## src/rtl/hams_syncfifo_pro_pkg.sv

```systemverilog
// Shared types and elaboration helpers for the hams synchronous FIFO.
package hams_fifo_pkg;

    typedef enum logic {
        FIFO_REG  = 1'b0,
        FIFO_FWFT = 1'b1
    } fifo_mode_e;

    // Pointer width for a 0..depth-1 index; a 2-entry FIFO still needs one bit.
    function automatic int ptr_width(input int depth);
        return (depth > 2) ? $clog2(depth) : 1;
    endfunction

endpackage

```

## src/rtl/hams_syncfifo_pro_if.sv

```systemverilog
// Push/pop handshake, data and status bundle of the hams synchronous FIFO.
interface hams_syncfifo_pro_if #(
    parameter int DEPTH = 16,
    parameter int WIDTH = 8
);
    localparam int CW = $clog2(DEPTH + 1);

    logic             push;
    logic [WIDTH-1:0] push_data;
    logic             pop;
    logic             err_clr;
    logic [WIDTH-1:0] pop_data;
    logic             pop_valid;
    logic             empty;
    logic             full;
    logic             almost_full;
    logic             almost_empty;
    logic [CW-1:0]    count;
    logic             overflow;
    logic             underflow;

    modport master (
        output push, push_data, pop, err_clr,
        input  pop_data, pop_valid, empty, full, almost_full, almost_empty,
               count, overflow, underflow
    );

    modport slave (
        input  push, push_data, pop, err_clr,
        output pop_data, pop_valid, empty, full, almost_full, almost_empty,
               count, overflow, underflow
    );

endinterface

```

## src/rtl/hams_syncfifo_pro_mem.sv

```systemverilog
// DEPTH x WIDTH storage with one write port and one asynchronous read port; contents are never reset.
module hams_fifo_mem #(
    parameter int DEPTH = 16,
    parameter int WIDTH = 8,
    parameter int AW    = 4
) (
    input  logic             clk,
    input  logic             we,
    input  logic [AW-1:0]    waddr,
    input  logic [WIDTH-1:0] wdata,
    input  logic [AW-1:0]    raddr,
    output logic [WIDTH-1:0] rdata
);

    logic [WIDTH-1:0] mem_r [DEPTH];

    // Write port
    always_ff @(posedge clk) begin
        if (we) begin
            mem_r[waddr] <= wdata;
        end
    end

    assign rdata = mem_r[raddr];

endmodule

```

## src/rtl/hams_syncfifo_pro.sv

```systemverilog
// Synchronous FIFO with FWFT or registered read, occupancy-derived flags and sticky error flags.
module hams_syncfifo_pro
    import hams_fifo_pkg::*;
#(
    parameter int DEPTH    = 16,
    parameter int WIDTH    = 8,
    parameter int FWFT     = 1,
    parameter int AF_LEVEL = DEPTH - 2,
    parameter int AE_LEVEL = 2
) (
    input  logic                clk,
    input  logic                rst,
    hams_syncfifo_pro_if.slave  bus
);

    localparam int         AW   = ptr_width(DEPTH);
    localparam int         CW   = $clog2(DEPTH + 1);
    localparam fifo_mode_e MODE = (FWFT != 0) ? FIFO_FWFT : FIFO_REG;

    if (DEPTH < 2) begin : g_bad_depth
        $error("hams_syncfifo_pro: DEPTH must be at least 2");
    end
    if (AF_LEVEL > DEPTH) begin : g_bad_af
        $error("hams_syncfifo_pro: AF_LEVEL must not exceed DEPTH");
    end
    if (AE_LEVEL >= DEPTH) begin : g_bad_ae
        $error("hams_syncfifo_pro: AE_LEVEL must be below DEPTH");
    end

    logic [AW-1:0]    wr_ptr_r, rd_ptr_r, wr_ptr_nxt_s, rd_ptr_nxt_s, raddr_s;
    logic [CW-1:0]    count_r, count_nxt_s;
    logic             push_acc_s, pop_acc_s, ovf_evt_s, udf_evt_s, bypass_s;
    logic [WIDTH-1:0] rdata_s, pop_data_r, pop_data_nxt_s;
    logic             pop_valid_r, pop_valid_nxt_s;
    logic             empty_r, full_r, almost_full_r, almost_empty_r;
    logic             overflow_r, underflow_r;

    function automatic logic [AW-1:0] ptr_inc(input logic [AW-1:0] p);
        return (p == AW'(DEPTH - 1)) ? {AW{1'b0}} : p + AW'(1);
    endfunction

    // Accept decisions, error events, pointer and occupancy next-state
    always_comb begin
        pop_acc_s    = bus.pop && !empty_r;
        push_acc_s   = bus.push && (!full_r || pop_acc_s);
        ovf_evt_s    = bus.push && !push_acc_s;
        udf_evt_s    = bus.pop && empty_r;
        wr_ptr_nxt_s = push_acc_s ? ptr_inc(wr_ptr_r) : wr_ptr_r;
        rd_ptr_nxt_s = pop_acc_s ? ptr_inc(rd_ptr_r) : rd_ptr_r;
        case ({push_acc_s, pop_acc_s})
            2'b10:   count_nxt_s = count_r + CW'(1);
            2'b01:   count_nxt_s = count_r - CW'(1);
            default: count_nxt_s = count_r;
        endcase
    end

    // FWFT prefetches the post-edge head so pop_data can stay a register.
    assign raddr_s  = (MODE == FIFO_FWFT) ? rd_ptr_nxt_s : rd_ptr_r;
    assign bypass_s = push_acc_s && (wr_ptr_r == rd_ptr_nxt_s);

    // Read-side next state for both read modes
    always_comb begin
        pop_data_nxt_s  = pop_data_r;
        pop_valid_nxt_s = 1'b0;
        if (MODE == FIFO_FWFT) begin
            pop_valid_nxt_s = (count_nxt_s != CW'(0));
            if (!pop_valid_nxt_s) begin
                pop_data_nxt_s = {WIDTH{1'b0}};
            end else if (bypass_s) begin
                pop_data_nxt_s = bus.push_data;
            end else begin
                pop_data_nxt_s = rdata_s;
            end
        end else begin
            pop_valid_nxt_s = pop_acc_s;
            if (pop_acc_s) begin
                pop_data_nxt_s = rdata_s;
            end else begin
                pop_data_nxt_s = pop_data_r;
            end
        end
    end

    // Control, status and error registers
    always_ff @(posedge clk) begin
        if (rst) begin
            wr_ptr_r       <= {AW{1'b0}};
            rd_ptr_r       <= {AW{1'b0}};
            count_r        <= {CW{1'b0}};
            empty_r        <= 1'b1;
            full_r         <= 1'b0;
            almost_full_r  <= (AF_LEVEL == 0);
            almost_empty_r <= 1'b1;
            overflow_r     <= 1'b0;
            underflow_r    <= 1'b0;
            pop_valid_r    <= 1'b0;
            pop_data_r     <= {WIDTH{1'b0}};
        end else begin
            wr_ptr_r       <= wr_ptr_nxt_s;
            rd_ptr_r       <= rd_ptr_nxt_s;
            count_r        <= count_nxt_s;
            empty_r        <= (count_nxt_s == CW'(0));
            full_r         <= (count_nxt_s == CW'(DEPTH));
            almost_full_r  <= (count_nxt_s >= CW'(AF_LEVEL));
            almost_empty_r <= (count_nxt_s <= CW'(AE_LEVEL));
            overflow_r     <= ovf_evt_s || (overflow_r && !bus.err_clr);
            underflow_r    <= udf_evt_s || (underflow_r && !bus.err_clr);
            pop_valid_r    <= pop_valid_nxt_s;
            pop_data_r     <= pop_data_nxt_s;
        end
    end

    hams_fifo_mem #(
        .DEPTH (DEPTH),
        .WIDTH (WIDTH),
        .AW    (AW)
    ) u_mem (
        .clk   (clk),
        .we    (push_acc_s && !rst),
        .waddr (wr_ptr_r),
        .wdata (bus.push_data),
        .raddr (raddr_s),
        .rdata (rdata_s)
    );

    assign bus.pop_data     = pop_data_r;
    assign bus.pop_valid    = pop_valid_r;
    assign bus.empty        = empty_r;
    assign bus.full         = full_r;
    assign bus.almost_full  = almost_full_r;
    assign bus.almost_empty = almost_empty_r;
    assign bus.count        = count_r;
    assign bus.overflow     = overflow_r;
    assign bus.underflow    = underflow_r;

endmodule

```

## src/flat_wrapper.sv

```systemverilog
// flat-port wrapper written by rule: the top's interface ports become plain ports
module hams_syncfifo_pro_flat import hams_fifo_pkg::*;
#(
    parameter int DEPTH    = 16,
    parameter int WIDTH    = 8,
    parameter int FWFT     = 1,
    parameter int AF_LEVEL = DEPTH - 2,
    parameter int AE_LEVEL = 2
)
  (clk, rst, bus_push, bus_push_data, bus_pop, bus_err_clr, bus_pop_data, bus_pop_valid, bus_empty, bus_full, bus_almost_full, bus_almost_empty, bus_count, bus_overflow, bus_underflow);
  hams_syncfifo_pro_if #(.DEPTH(DEPTH), .WIDTH(WIDTH)) bus_i ();
  input  logic clk;
  input  logic rst;
  input wire logic [$bits(bus_i.push)-1:0] bus_push;
  input wire logic [$bits(bus_i.push_data)-1:0] bus_push_data;
  input wire logic [$bits(bus_i.pop)-1:0] bus_pop;
  input wire logic [$bits(bus_i.err_clr)-1:0] bus_err_clr;
  output wire logic [$bits(bus_i.pop_data)-1:0] bus_pop_data;
  output wire logic [$bits(bus_i.pop_valid)-1:0] bus_pop_valid;
  output wire logic [$bits(bus_i.empty)-1:0] bus_empty;
  output wire logic [$bits(bus_i.full)-1:0] bus_full;
  output wire logic [$bits(bus_i.almost_full)-1:0] bus_almost_full;
  output wire logic [$bits(bus_i.almost_empty)-1:0] bus_almost_empty;
  output wire logic [$bits(bus_i.count)-1:0] bus_count;
  output wire logic [$bits(bus_i.overflow)-1:0] bus_overflow;
  output wire logic [$bits(bus_i.underflow)-1:0] bus_underflow;
  assign bus_i.push = bus_push;
  assign bus_i.push_data = bus_push_data;
  assign bus_i.pop = bus_pop;
  assign bus_i.err_clr = bus_err_clr;
  assign bus_pop_data = bus_i.pop_data;
  assign bus_pop_valid = bus_i.pop_valid;
  assign bus_empty = bus_i.empty;
  assign bus_full = bus_i.full;
  assign bus_almost_full = bus_i.almost_full;
  assign bus_almost_empty = bus_i.almost_empty;
  assign bus_count = bus_i.count;
  assign bus_overflow = bus_i.overflow;
  assign bus_underflow = bus_i.underflow;
  hams_syncfifo_pro #(.DEPTH(DEPTH), .WIDTH(WIDTH), .FWFT(FWFT), .AF_LEVEL(AF_LEVEL), .AE_LEVEL(AE_LEVEL)) u_core (.clk(clk), .rst(rst), .bus(bus_i));
endmodule
```

## config.mk

```make
export PLATFORM = ihp-sg13g2
export DESIGN_NAME = hams_syncfifo_pro_flat
export DESIGN_NICKNAME = d
export VERILOG_FILES = /design/src/rtl/hams_syncfifo_pro_pkg.sv /design/src/rtl/hams_syncfifo_pro_if.sv /design/src/rtl/hams_syncfifo_pro_mem.sv /design/src/rtl/hams_syncfifo_pro.sv /design/src/flat_wrapper.sv
export SDC_FILE = /design/constraint.sdc
export NUM_CORES = 1
export LEC_CHECK = 0
export BUFFER_PORTS_ARGS = -buffer_cell sg13g2_buf_2
export CORE_MARGIN = 24
export CORE_UTILIZATION = 61
export CTS_CLUSTER_DIAMETER = 80
export DETAILED_ROUTE_END_ITERATION = 8
export PLACE_DENSITY = 0.79
export SETUP_SLACK_MARGIN = 0.3
export SYNTH_ARGS = -nofsm -noshare
export SYNTH_HDL_FRONTEND = slang
export SYNTH_SLANG_ARGS = --single-unit
```

## constraint.sdc

```tcl
create_clock -name clk -period 2 [get_ports clk]
set_input_delay 0.4 -clock clk [delete_from_list [all_inputs] [get_ports clk]]
set_output_delay 0.4 -clock clk [all_outputs]
set_load 0.05 [all_outputs]
```

Word-level counts from Yosys, hierarchy flattened
Memory sizes are Yosys's and may differ from the RTL's. A register that Yosys moved wholly into a read port is not among the register bits.
Index checks and enable logic that the tools add are counted.
W data, S select, Z words.
{"block": "totals", "mem_bits_rw": 128, "out_inout_bits": 20, "inputBits": 13, "elab_cells": 47, "regBits": 20, "memories": 1, "mem_bits_ro": 0, "latchBits": 0}
{"memory": "u_core.u_mem.mem_r", "words": 16, "width": 8, "rd": 1, "rd_ports_with_merged_regs": 1, "write_ports": 1, "line": "hams_syncfifo_pro_mem.sv:15", "rtl": "logic [WIDTH-1:0] mem_r [DEPTH];"}
{"block": "classes", "n_addsub": 4, "eq_ne": 5, "shifts": 0, "n_mux": 6, "mul": 0, "reduce_logical": 18, "n_lt_le_gt_ge": 2, "bitwise_logic": 1, "div": 0}
{"op": "$mux W4", "n": 3}
{"op": "$pmux W5 S2", "n": 1}
{"op": "$add A4 B1 Y4 const B", "n": 2}
{"op": "$eq A4 B4 Y1 const B", "n": 2}
{"op": "$logic_and A1 B1 Y1", "n": 7}
{"op": "$add A5 B1 Y5 const B", "n": 1}
{"op": "$eq A5 B5 Y1 const B", "n": 1}
{"op": "$ge A5 B4 Y1 const B", "n": 1}
{"op": "$le A5 B2 Y1 const B", "n": 1}
{"op": "$logic_not A1 Y1", "n": 5}
{"op": "$logic_not A5 Y1", "n": 1}
{"op": "$reduce_bool A5 Y1", "n": 1}
{"op": "$sub A5 B1 Y5 const B", "n": 1}
{"op": "$logic_or A1 B1 Y1", "n": 3}
{"op": "$eq A2 B1 Y1 const B", "n": 1}
{"op": "$eq A2 B2 Y1 const B", "n": 1}
{"op": "$mux W1", "n": 2}
{"op": "$reduce_or A2 Y1", "n": 1}
{"op": "$not A1 Y1", "n": 1}

Logic depth before layout (Yosys ltp)
Gate-level depths: netlist of the first run.
{"block": "logic_depth", "word_depth": 9, "depth_mapped": 10}

Cells and area by module
A second synthesis of the first run with hierarchy kept.
{"block": "hier_totals", "cells_unflattened": 545, "hier_area_um2": 13660.0}
{"module": "hams_fifo_mem", "seq_area_each_um2": 6270.6, "cells_each": 386, "instances": 1, "area_per_inst_um2": 10922.1}
{"module": "hams_syncfifo_pro", "seq_area_each_um2": 1371.7, "cells_each": 159, "instances": 1, "area_per_inst_um2": 2737.9}

Worst setup path after synthesis of the first run
No wires, ideal clock.
{"block": "synth_timing", "path_kind": "reg2reg", "from": "register u_core.empty_r, in the netlist u_core.bus.empty", "to": "register u_core.pop_data_r[0], in the netlist u_core.bus.pop_data[0], read port of u_core.u_mem.mem_r", "setup_ns": 0.123, "path_slack_ns": 0.435, "period_less_slack_ns": 1.565, "arrival_time_ns": 1.442, "path_stages_with_launch": 11, "path_cell_list": "dfrbpq_1 > nand2b_2 > buf_8 > xnor2_1 > buf_8 > xnor2_1 > nand3_1 > nor3_2 > nand2b_2 > buf_8 > o21ai_1"}
{"block": "synth_via", "elab_chain_len": 9}
{"element": "start: declaration", "line": "hams_syncfifo_pro.sv:35", "rtl": "logic empty_r, full_r, almost_full_r, almost_empty_r;"}
{"element": "start signal: assignment", "line": "hams_syncfifo_pro.sv:102", "rtl": "empty_r <= (count_nxt_s == CW'(0));"}
{"element": "$logic_not A1 Y1 (*)", "line": "hams_syncfifo_pro.sv:44", "rtl": "pop_acc_s = bus.pop && !empty_r;"}
{"element": "$logic_and A1 B1 Y1 (*)", "line": "hams_syncfifo_pro.sv:44"}
{"element": "$logic_or A1 B1 Y1", "line": "hams_syncfifo_pro.sv:45", "rtl": "push_acc_s = bus.push && (!full_r || pop_acc_s);"}
{"element": "$logic_and A1 B1 Y1", "line": "hams_syncfifo_pro.sv:45"}
{"element": "$eq A2 B1 Y1 or $eq A2 B2 Y1 (tied branches)", "line": "hams_syncfifo_pro.sv:50", "rtl": "case ({push_acc_s, pop_acc_s})"}
{"element": "$pmux W5 S2", "line": "hams_syncfifo_pro.sv:50"}
{"element": "$reduce_bool A5 Y1", "line": "hams_syncfifo_pro.sv:66", "rtl": "pop_valid_nxt_s = (count_nxt_s != CW'(0));"}
{"element": "$not A1 Y1 (no line)"}
{"element": "$reduce_or A2 Y1 (no line)"}
{"element": "end: declaration", "line": "hams_syncfifo_pro.sv:33", "rtl": "logic [WIDTH-1:0] rdata_s, pop_data_r, pop_data_nxt_s;"}
Every way passes the cells marked *; elsewhere a longest branch is shown, timed or not.
A chain may end at the register's enable or synchronous reset.

Final worst setup path of the first run
{"block": "layout_timing", "from": "register u_core.count_r[2], in the netlist u_core.bus.count[2]", "to": "register u_core.pop_data_r[6], in the netlist u_core.bus.pop_data[6], read port of u_core.u_mem.mem_r"}
{"block": "layout_via", "elab_chain_len": 5}
{"element": "start: declaration", "line": "hams_syncfifo_pro.sv:31", "rtl": "logic [CW-1:0] count_r, count_nxt_s;"}
{"element": "start signal: assignment", "line": "hams_syncfifo_pro.sv:89", "rtl": "count_r <= {CW{1'b0}};"}
{"element": "start signal: assignment", "line": "hams_syncfifo_pro.sv:101", "rtl": "count_r <= count_nxt_s;"}
{"element": "$sub A5 B1 Y5 or $add A5 B1 Y5 (tied branches)", "line": "hams_syncfifo_pro.sv:52, hams_syncfifo_pro.sv:51"}
{"element": "$pmux W5 S2 (*)", "line": "hams_syncfifo_pro.sv:50"}
{"element": "$reduce_bool A5 Y1 (*)", "line": "hams_syncfifo_pro.sv:66"}
{"element": "$not A1 Y1 (no line) (*)"}
{"element": "$reduce_or A2 Y1 (no line) (*)"}
Marked as above.

==> summary by stage, run 1 <==
Run
The max-capacitance violation count is 0.

Global routing
The first global-routing pass estimated 40.93 mm of wire. The via count of the first global-routing pass was 5812. The total overflow left after global routing is 0.

The initial antenna violation count came to 0. In the global route stage, overall resource usage came out at 9.051%. Entering global routing, the biggest net connects 17 pins.

Floorplan
The die span in y is 200.3 um. The site row count is 39. The core region is 22430 um^2. Tap insertion was completed with 0 tapcells. The initial core utilization is 63.09%. The die extent in x is 200.3 um. For this design the top-level I/O count stands at 33. The die covers 40130 um^2.

Layout
In the layout the commonest cells are 156 x sg13g2_tiehi, 155 x sg13g2_dfrbpq_1, 148 x sg13g2_mux2_1, 58 x sg13g2_buf_1. Of the cells placed in the final design, the portion with a size suffix greater than 1 is 12.15%. The number of nets at the end of the flow is 949. The repair_antennas step left the layout with diodes totalling 0. The leading cell type in the layout, fill and taps excluded is sg13g2_tiehi.

Compared with the post-synthesis result, the final layout area differs by 20.82%.

Synth
The distinct cell type count of the synthesized netlist is 34. The sequential-to-total area share from yosys stat is 54.00%. The mean instance size in the synthesized netlist is 20.45 um^2. After synthesis the netlist holds a flip-flop and latch count of 156. The synthesized netlist occupies a cell area of 14150 um^2.

For this run, the number of Yosys warnings is 1. The number of instances in the synthesized netlist is 692. The most used flip-flop cell after synthesis is sg13g2_dfrbpq_1.

Detailed routing
The count of unresolved DRC violations after routing is 0. The final wirelength is 27.04 mm. The iteration count of the initial detailed-routing pass is 5. The number of DRC markers after the initial detailed-route iteration is 354.

In the routed layout, each cell is associated on average with a via count of 6.069. The count of antenna-violating nets left after detailed routing is 0. The routed wire length per instance is 28.83 um.

The number of vias after detailed routing is 5693.

Clock tree
The maximum number of buffers from clock root to sink is 3. The number of buffers inserted during clock tree synthesis is 49. The clock sink count is 156. Clock latency on the worst-skew pair, taken at its later pin, is 0.37 ns. The clock tree synthesis step divided the H-tree into 5 levels. The root buffer cell chosen for the clock tree is sg13g2_buf_8. The CTS clock-pin slew for the worst setup and hold paths is 0.03 ns.

Hold repair after CTS inserted 0 buffers. The TritonCTS clock tree is built.

Critical path
Data on the critical path is required at its endpoint by 2.22 ns. Data on the critical path arrives at its endpoint at 1.82 ns. The worst setup path category is reg2reg.

STA classifies the critical path endpoint as a register. The worst setup path is launched from a register. Of all nets on the critical path, the largest fanout is 8.

STA
Setup repair after global routing left no endpoint under its margin. In the post-route analysis, the smallest setup slack over all paths is 0.3976 ns. The number of max-fanout violations in the final report was 1.

The final number of setup-violating endpoints is 0. The worst slew margin relative to its limit is 85.27%. The hold violation count in the final report came to 0. At the pin with the least slew margin, the transition time is 0.3692 ns. The post-route minimum period is 1.602 ns.

The count of pins over their slew limit is 0. The minimum hold slack is 0.2335 ns. The worst setup skew after layout is 0.01036 ns. The fmax is 0.6241 GHz. The ratio of final minimum period to clock period is 80.12%. In the final timing run, aggregate negative setup slack is 0 ns.

Placement
The congestion estimate from routability-driven global placement came to 0.4738. Buffers placed on the I/O ports in this run total 32. Prior to clock tree synthesis, the placed netlist has a worst setup slack of 0.1205 ns. Detailed placement ended at an HPWL of 19.57 mm.

Outcome
The checks that failed: fanout limit. The flow ran to the end, but the final reports show violations.

Power
For this design the static power due to leakage is 456.3 nW. The power per standard cell area is 541.3 nW/um^2. IR analysis of the VDD net gives a maximum drop of 9515 uV.

Min path
The path type of the worst min-delay path is in2reg.
## Yosys cell counts (2+ instances only)
library cell	count	area [um^2]
sg13g2_nand3b_1	2	25.40
sg13g2_xnor2_1	15	217.7
sg13g2_nor4_1	9	97.98
sg13g2_buf_4	2	29.03
sg13g2_nor3_1	2	18.14
sg13g2_mux2_1	148	2685
sg13g2_buf_2	16	145.2
sg13g2_nor3_2	4	65.32
sg13g2_buf_8	4	94.35
sg13g2_nor2b_1	22	199.6
sg13g2_o21ai_1	38	344.7
sg13g2_dfrbpq_1	156	7642
sg13g2_nand2b_1	7	63.50
sg13g2_and2_1	5	45.36
sg13g2_nor2_1	24	174.2
sg13g2_nand2b_2	2	29.03
sg13g2_xor2_1	6	87.09
sg13g2_inv_1	9	48.99
sg13g2_nand3_1	50	453.6
sg13g2_nand4_1	4	43.55
sg13g2_buf_1	51	370.1
sg13g2_mux4_1	8	304.8
sg13g2_nand2_1	44	319.3
sg13g2_a21oi_1	35	317.5
sg13g2_a22oi_1	20	217.0
## routing by layer
metal   wire [um]  GRT usage, %  share of wire, %  vias up
Metal5         12             0             0.044        -
Metal2      14980         24.02                55     2649
Metal3      10900         13.24                40      155
Metal1          -             -                 -     2887
Metal4       1150        0.1668               4.3        2
## through the flow
| stage | utilization [%] | std cells | area, um^2 | total power [W] |
|---|---|---|---|---|
| final | 76.23 | 938 | 17100 | 0.009255 |
| after global routing | 76.23 | 938 | 17100 | 0.009531 |
| after CTS | 75.90 | 932 | 17030 | 0.009252 |
| after detailed placement | 69.10 | 879 | 15500 | 0.005802 |
| after global placement | 69.10 | 879 | 15500 | 0.005770 |
| after floorplan | - | 847 | 15280 | 0.005536 |
## cell type report
class / count / area (um^2)
Sequential cell: 156 / 7644
Multi-Input combinational cell: 453 / 5821
Fill cell: 897 / 5333
Clock buffer: 49 / 1504
Tie cell: 156 / 1132
Timing Repair Buffer: 111 / 927.2
Inverter: 9 / 48.99
Clock inverter: 4 / 21.77
## where the power goes
group	switching (W)	internal [W]
logic	0.000580	0.000402
registers	0.000145	0.00468
clock network	0.00107	0.00238
## critical path: stages (launching register included)
cell	delay (ns)
sg13g2_dfrbpq_1	0.26
sg13g2_and2_1	0.19
sg13g2_nand4_1	0.21
sg13g2_nand3_1	0.09
sg13g2_nand4_1	0.10
sg13g2_buf_4	0.11
sg13g2_a21oi_2	0.12
sg13g2_nand2b_2	0.18
sg13g2_o21ai_1	0.18
## final timing paths
kind | start | end | slack, ns | depth (start not counted)
worst min-delay path | bus_err_clr | u_core.bus.overflow$_SDFF_PP0_ | 0.23 | 4
worst max-delay path | u_core.bus.count[2]$_SDFF_PP0_ | u_core.bus.pop_data[6]$_SDFF_PP0_ | 0.40 | 8
worst max register to register | u_core.bus.count[2]$_SDFF_PP0_ | u_core.bus.pop_data[6]$_SDFF_PP0_ | 0.40 | 8
worst min register to register | u_core.bus.overflow$_SDFF_PP0_ | u_core.bus.overflow$_SDFF_PP0_ | 0.30 | 2
## registers in the layout (all words and copies together) (netlist names)
name and cells:
u_core.bus.full 1, u_core.bus.overflow 1, u_core.bus.underflow 1, u_core.bus.almost_full 1, u_core.bus.empty 1, u_core.u_mem.mem_r 128
u_core.bus.count 5, u_core.wr_ptr_r 4, u_core.rd_ptr_r 4, u_core.bus.pop_valid 1, u_core.bus.almost_empty 1, u_core.bus.pop_data 8
## cell families after synthesis
family / Yosys count / share of synthesized area [%]
flops: 156 / 54.00
mux: 156 / 21.13
buf+inv: 82 / 4.859
simple gates: 181 / 11.40
compound gates: 95 / 6.405
xor+xnor: 21 / 2.154
other cells: 1 / 0.05128
## repair_timing
item,in CTS,in global routing
setup endpoints to repair,0,19
setup buffers,0,6
resized for setup,0,4
endpoints found under the hold margin,0,0
No activity file was read; power rests on OpenSTA's default activity.
==> run 2, diff against run 1 <==
--- a/config.mk
+++ b/config.mk
@@ -5,6 +5,7 @@
 export SDC_FILE = /design/constraint.sdc
 export NUM_CORES = 1
 export LEC_CHECK = 0
+export ABC_AREA = 1
 export BUFFER_PORTS_ARGS = -buffer_cell sg13g2_buf_2
 export CORE_MARGIN = 24
 export CORE_UTILIZATION = 61
==> constraint.sdc (replaced) <==
create_clock -name clk -period 1.7 [get_ports clk]
set_input_delay 0.34 -clock clk [delete_from_list [all_inputs] [get_ports clk]]
set_output_delay 0.34 -clock clk [all_outputs]
set_load 0.05 [all_outputs]
==> run 2 against run 1 <==
The run still ends with fanout limit unresolved. Sequential cell count did not move. Register-to-register slack got worse by 0.28 ns. Synthesized cell count rose by 30%. Total power rose by 19%. Combinational power rose by 45%. Critical path depth rose by 6. Clock skew rose by 0.0033 ns. Worst setup slack got worse by 0.28 ns. Clock power rose by 18%. Global-route usage rose by 0.76 points. Hold slack got worse by 0.068 ns. Critical endpoint is now u_core.bus.pop_data[4]$_SDFF_PP0_. Highest routed layer unchanged.
==> summary by stage, run 2 <==
Outcome
Run status: finished, violations left (unchanged). Failing checks: fanout limit (unchanged).

Critical path
The data arrival time of the worst path is 1.83 ns (was 1.82 ns). The capturing element type of the critical path is a register (unchanged). The required time of the critical path was 1.95 ns (was 2.22 ns).

The worst flop-to-flop path startpoint is u_core.bus.empty$_SDFF_PP1_ (was u_core.bus.count[2]$_SDFF_PP0_). The timing endpoint of the critical path is u_core.bus.pop_data[4]$_SDFF_PP0_ (was u_core.bus.pop_data[6]$_SDFF_PP0_). The stage delay of the slowest cell on the critical path is 0.20 ns (was 0.26 ns). The endpoint of the worst-slack reg-to-reg timing path was u_core.bus.pop_data[4]$_SDFF_PP0_ (was u_core.bus.pop_data[6]$_SDFF_PP0_).

The worst setup path category is reg2reg (unchanged). The critical path's most frequent cell is sg13g2_nand3_1 (was sg13g2_nand4_1). The internal reg-to-reg setup slack was 0.12 ns (was 0.40 ns). The startpoint of the most critical setup path is u_core.bus.empty$_SDFF_PP1_ (was u_core.bus.count[2]$_SDFF_PP0_). The nature of the critical path startpoint is a register (unchanged). The slowest cell on the critical path was sg13g2_dfrbpq_2 (was sg13g2_dfrbpq_1). The maximum fanout along the worst path is 8 (unchanged). The worst reg2reg path depth is 14 (was 8). Series of cell instances along the critical path: nor2_2 > buf_8 > nand3_1 > nand2b_1 > nand2_2 > buf_8 > buf_8 > nand2b_1 > nand3_1 > nand3_1 > nand3_1 > nand2_2 > nand2_2 > a21oi_2 (was and2_1 > nand4_1 > nand3_1 > nand4_1 > buf_4 > a21oi_2 > nand2b_2 > o21ai_1).

Global routing
The overall overflow remaining after global route is 0 (unchanged). The pin count of the biggest net entering global routing came to 17 (unchanged). The busiest metal layer after global routing is Metal2 (unchanged). The via count of the first global-routing pass is 7051 (was 5812). The Metal2 routing resource usage after global routing is 24.21% (was 24.02%).

The global-route usage over all layers is 9.814% (was 9.051%). The global-route track usage on Metal3 is 15.75% (was 13.24%). The Metal4 track demand over resource came to 0.2130% (was 0.1668%). The initial antenna violation count was 0 (unchanged). The global-route wire length before repair is 46.97 mm (was 40.93 mm).

Min path
The path type of the worst min-delay path is in2reg (unchanged). The worst hold path cell count came to 3 (was 4).

Synth
Most frequent cells after synthesis: 163 x sg13g2_nand2_1, 156 x sg13g2_dfrbpq_1, 134 x sg13g2_nand3_1, 132 x sg13g2_o21ai_1, 66 x sg13g2_nand2b_1 (was 156 x sg13g2_dfrbpq_1, 148 x sg13g2_mux2_1, 51 x sg13g2_buf_1, 50 x sg13g2_nand3_1, 44 x sg13g2_nand2_1). The dominant synthesized flop cell is sg13g2_dfrbpq_1 (unchanged). The mean instance size in the synthesized netlist is 15.97 um^2 (was 20.45 um^2). The number of instances in the synthesized netlist is 902 (was 692). The sequential-to-total area share from yosys stat is 53.04% (was 54.00%). The most repeated cell in the gate-level netlist after synthesis is sg13g2_nand2_1 (was sg13g2_dfrbpq_1). Cell types occupying the most area after synthesis: sg13g2_dfrbpq_1 53%, sg13g2_nand3_1 8.4%, sg13g2_o21ai_1 8.3% (was sg13g2_dfrbpq_1 54%, sg13g2_mux2_1 19%, sg13g2_nand3_1 3.2%). The register bit total from synthesis was 156 (unchanged).

The cell area after synthesis is 14410 um^2 (was 14150 um^2). The number of warnings issued by yosys is 1 (unchanged). The post-synthesis cell type with the largest combined area is sg13g2_dfrbpq_1 (unchanged). The proportion of netlist area held by the largest area contributor is 53.04% (was 54.00%).

The distinct cell type count of the synthesized netlist is 31 (was 34).

Placement
The weighted congestion at the end of routability-driven global placement was 0.5349 (was 0.4738). The HPWL after detailed placement is 21.18 mm (was 19.57 mm). The area after detailed placement came to 16680 um^2 (was 15500 um^2). The total of buffers placed on input and output ports was 32 (unchanged).

The worst slack after detailed placement is -0.1954 ns (was 0.1205 ns). The cell total after placement is 1158 (was 879).

Detailed routing
The number of vias per cell after detailed routing is 5.872 (was 6.069). The total routed wire length on the Metal2 layer is 16.37 mm (was 14.98 mm). The count of unresolved DRC violations after routing was 0 (unchanged). The number of vias after detailed routing is 7381 (was 5693). The routed wire length per instance is 25.50 um (was 28.83 um). The amount of wire on Metal3 after detailed routing was 13.84 mm (was 10.90 mm). The number of DRC markers after the initial detailed-route iteration came to 567 (was 354).

The final wirelength is 32.06 mm (was 27.04 mm). The routed length on Metal4 was 1.804 mm (was 1.150 mm). The count of antenna-violating nets left after detailed routing came to 0 (unchanged). The iteration count of the initial detailed-routing pass is 4 (was 5).

Clock tree
The maximum number of buffers from clock root to sink is 3 (unchanged). The number of hold buffers added after CTS is 0 (unchanged). The cell chosen for the clock root is sg13g2_buf_8 (unchanged). The H-tree depth is 5 (unchanged). The CTS clock-pin slew for the worst setup and hold paths came to 0.03 ns (about the same). The number of buffers inserted during clock tree synthesis is 49 (unchanged). The worst-skew pair later-pin latency came to 0.38 ns (was 0.37 ns).

The clock sink count is 156 (unchanged). The TritonCTS clock tree is built (unchanged).

STA
The final number of setup-violating endpoints is 0 (unchanged). The worst-margin pin slew was 0.4152 ns (was 0.3692 ns). The hold violation count in the final report came to 0 (unchanged). The ratio of final minimum period to clock period came to 93.06% (was 80.12%). The setup total negative slack was 0 ns (unchanged). The least setup slack across all paths after layout is 0.1180 ns (was 0.3976 ns). The minimum hold slack came to 0.1655 ns (was 0.2335 ns). RSZ-0062 raised after global routing: yes (was no).

The worst slew margin relative to its limit is 83.44% (was 85.27%). The number of max-fanout violations in the final report is 1 (unchanged). The count of pins over their slew limit is 0 (unchanged). The post-route minimum period is 1.582 ns (was 1.602 ns).

The fmax is 0.6321 GHz (was 0.6241 GHz). The worst setup skew after layout is 0.01370 ns (was 0.01036 ns).

Floorplan
The area of the core came to 23220 um^2 (was 22430 um^2). The initial core utilization is 62.04% (was 63.09%). The site row count was 40 (was 39). The tap cell instance count is 0 (unchanged). The count of boundary I/O pins is 33 (unchanged). The die extent in x is 201.7 um (was 200.3 um).

The die span in y is 201.7 um (was 200.3 um). The die outline area is 40680 um^2 (was 40130 um^2).

Layout
The register bank with the most flops is u_core.u_mem.mem_r (unchanged). Most frequent cells in the layout: 156 x sg13g2_tiehi, 155 x sg13g2_dfrbpq_1, 134 x sg13g2_nand3_1, 132 x sg13g2_o21ai_1, 121 x sg13g2_nand2_1 (was 156 x sg13g2_tiehi, 155 x sg13g2_dfrbpq_1, 148 x sg13g2_mux2_1, 58 x sg13g2_buf_1). The antenna cell count came to 0 (unchanged). The fraction of final layout cells with drive strength greater than 1 is 22.67% (was 12.15%). The area growth from synthesis to layout is 33.32% (was 20.82%). The leading cell type in the layout, fill and taps excluded is sg13g2_tiehi (unchanged). The number of standard cells in the layout, taps in and fillers out is 1257 (was 938).

The design area came to 19210 um^2 (was 17100 um^2). The number of flip-flops under the largest register name is 128 (unchanged). The number of nets at the end of the flow is 1268 (was 949).

Run
The max-capacitance violation count came to 0 (unchanged).

Power
The leakage power is 419.2 nW (was 456.3 nW). The power per standard cell area is 573.2 nW/um^2 (was 541.3 nW/um^2). The largest vdd supply drop is 5869 uV (was 9515 uV).
-- run 2: cell count changes after synthesis, sizes merged, moves of 11 or more --
cell,delta
mux2,-148
nand2,+146
o21ai,+94
nand3,+84
nand2b,+57
nand3b,+46
inv,+42
a21oi,-24
nor2b,-20
a22oi,-19
buf,-11
-- run 2: cell type report --
| cell class | instances | area (um^2) |
|---|---|---|
| clock buffer | 49 | 1504 |
| multi-input combinational | 632 | 6015 |
| sequential | 156 | 7644 |
| clock inverter | 4 | 21.77 |
| timing repair buffer | 209 | 2571 |
| fill | 805 | 4015 |
| inverter | 51 | 321.1 |
| tie | 156 | 1132 |
-- run 2: worst max-delay path, delay by kind of cell, from the launching register on --
| family | cells | cell delay (ns) |
|---|---|---|
| flip-flops | 1 | 0.20 |
| AO/OA/AOI/OAI | 1 | 0.06 |
| buffers and inverters | 3 | 0.31 |
| AND/OR/NAND/NOR | 10 | 0.89 |
-- run 2: worst min-delay path by stage --
| stage | end | startpoint |
|---|---|---|
| final | u_core.bus.pop_data[0]$_SDFF_PP0_ | bus_push_data[0] |
| after global routing | u_core.bus.pop_data[0]$_SDFF_PP0_ | bus_push_data[0] |
| after CTS | u_core.bus.count[1]$_SDFF_PP0_ | rst |
| after detailed placement | u_core.u_mem.mem_r[6][7]$_DFFE_PP_ | u_core.u_mem.mem_r[6][7]$_DFFE_PP_ |
| after global placement | u_core.u_mem.mem_r[5][5]$_DFFE_PP_ | u_core.u_mem.mem_r[5][5]$_DFFE_PP_ |
| after floorplan | u_core.u_mem.mem_r[15][5]$_DFFE_PP_ | u_core.u_mem.mem_r[15][5]$_DFFE_PP_ |
-- run 2: report_power, final --
| part | switching, W | total (W) | internal, W |
|---|---|---|---|
| clock | 0.00127 | 0.00406 | 0.00280 |
| sequential | 0.000117 | 0.00553 | 0.00541 |
| combinational | 0.000868 | 0.00142 | 0.000552 |
| total | 0.00225 | 0.0110 | 0.00876 |
-- run 2: cells by family after synthesis --
family                 synth area share [%]
XOR/XNOR                              1.007
AO/OA/AOI/OAI                         9.621
AND/OR/NAND/NOR                       29.67
flip-flops                            53.04
buffers and inverters                 6.611
other                               0.05037
-- run 2: routing by layer --
metal | vias up | part of all wire (%)
Metal1 | 3686 | -
Metal2 | 3421 | 51
Metal3 | 271 | 43
Metal4 | 3 | 5.6
Metal5 | - | 0.12
-- run 2: per-stage QoR --
stage	power (W)	util, %
final	0.01101	82.71
after global routing	0.01132	82.71
after CTS	0.01088	80.16
after detailed placement	0.006802	71.82
after global placement	0.006769	71.79
after floorplan	0.006345	-
-- run 2: timing repair --
action	in CTS	in global routing
hold endpoints to repair	0	0
pin swaps	30	26
gates resized for setup	40	78
setup buffers	29	17
endpoints found under the setup margin	105	148
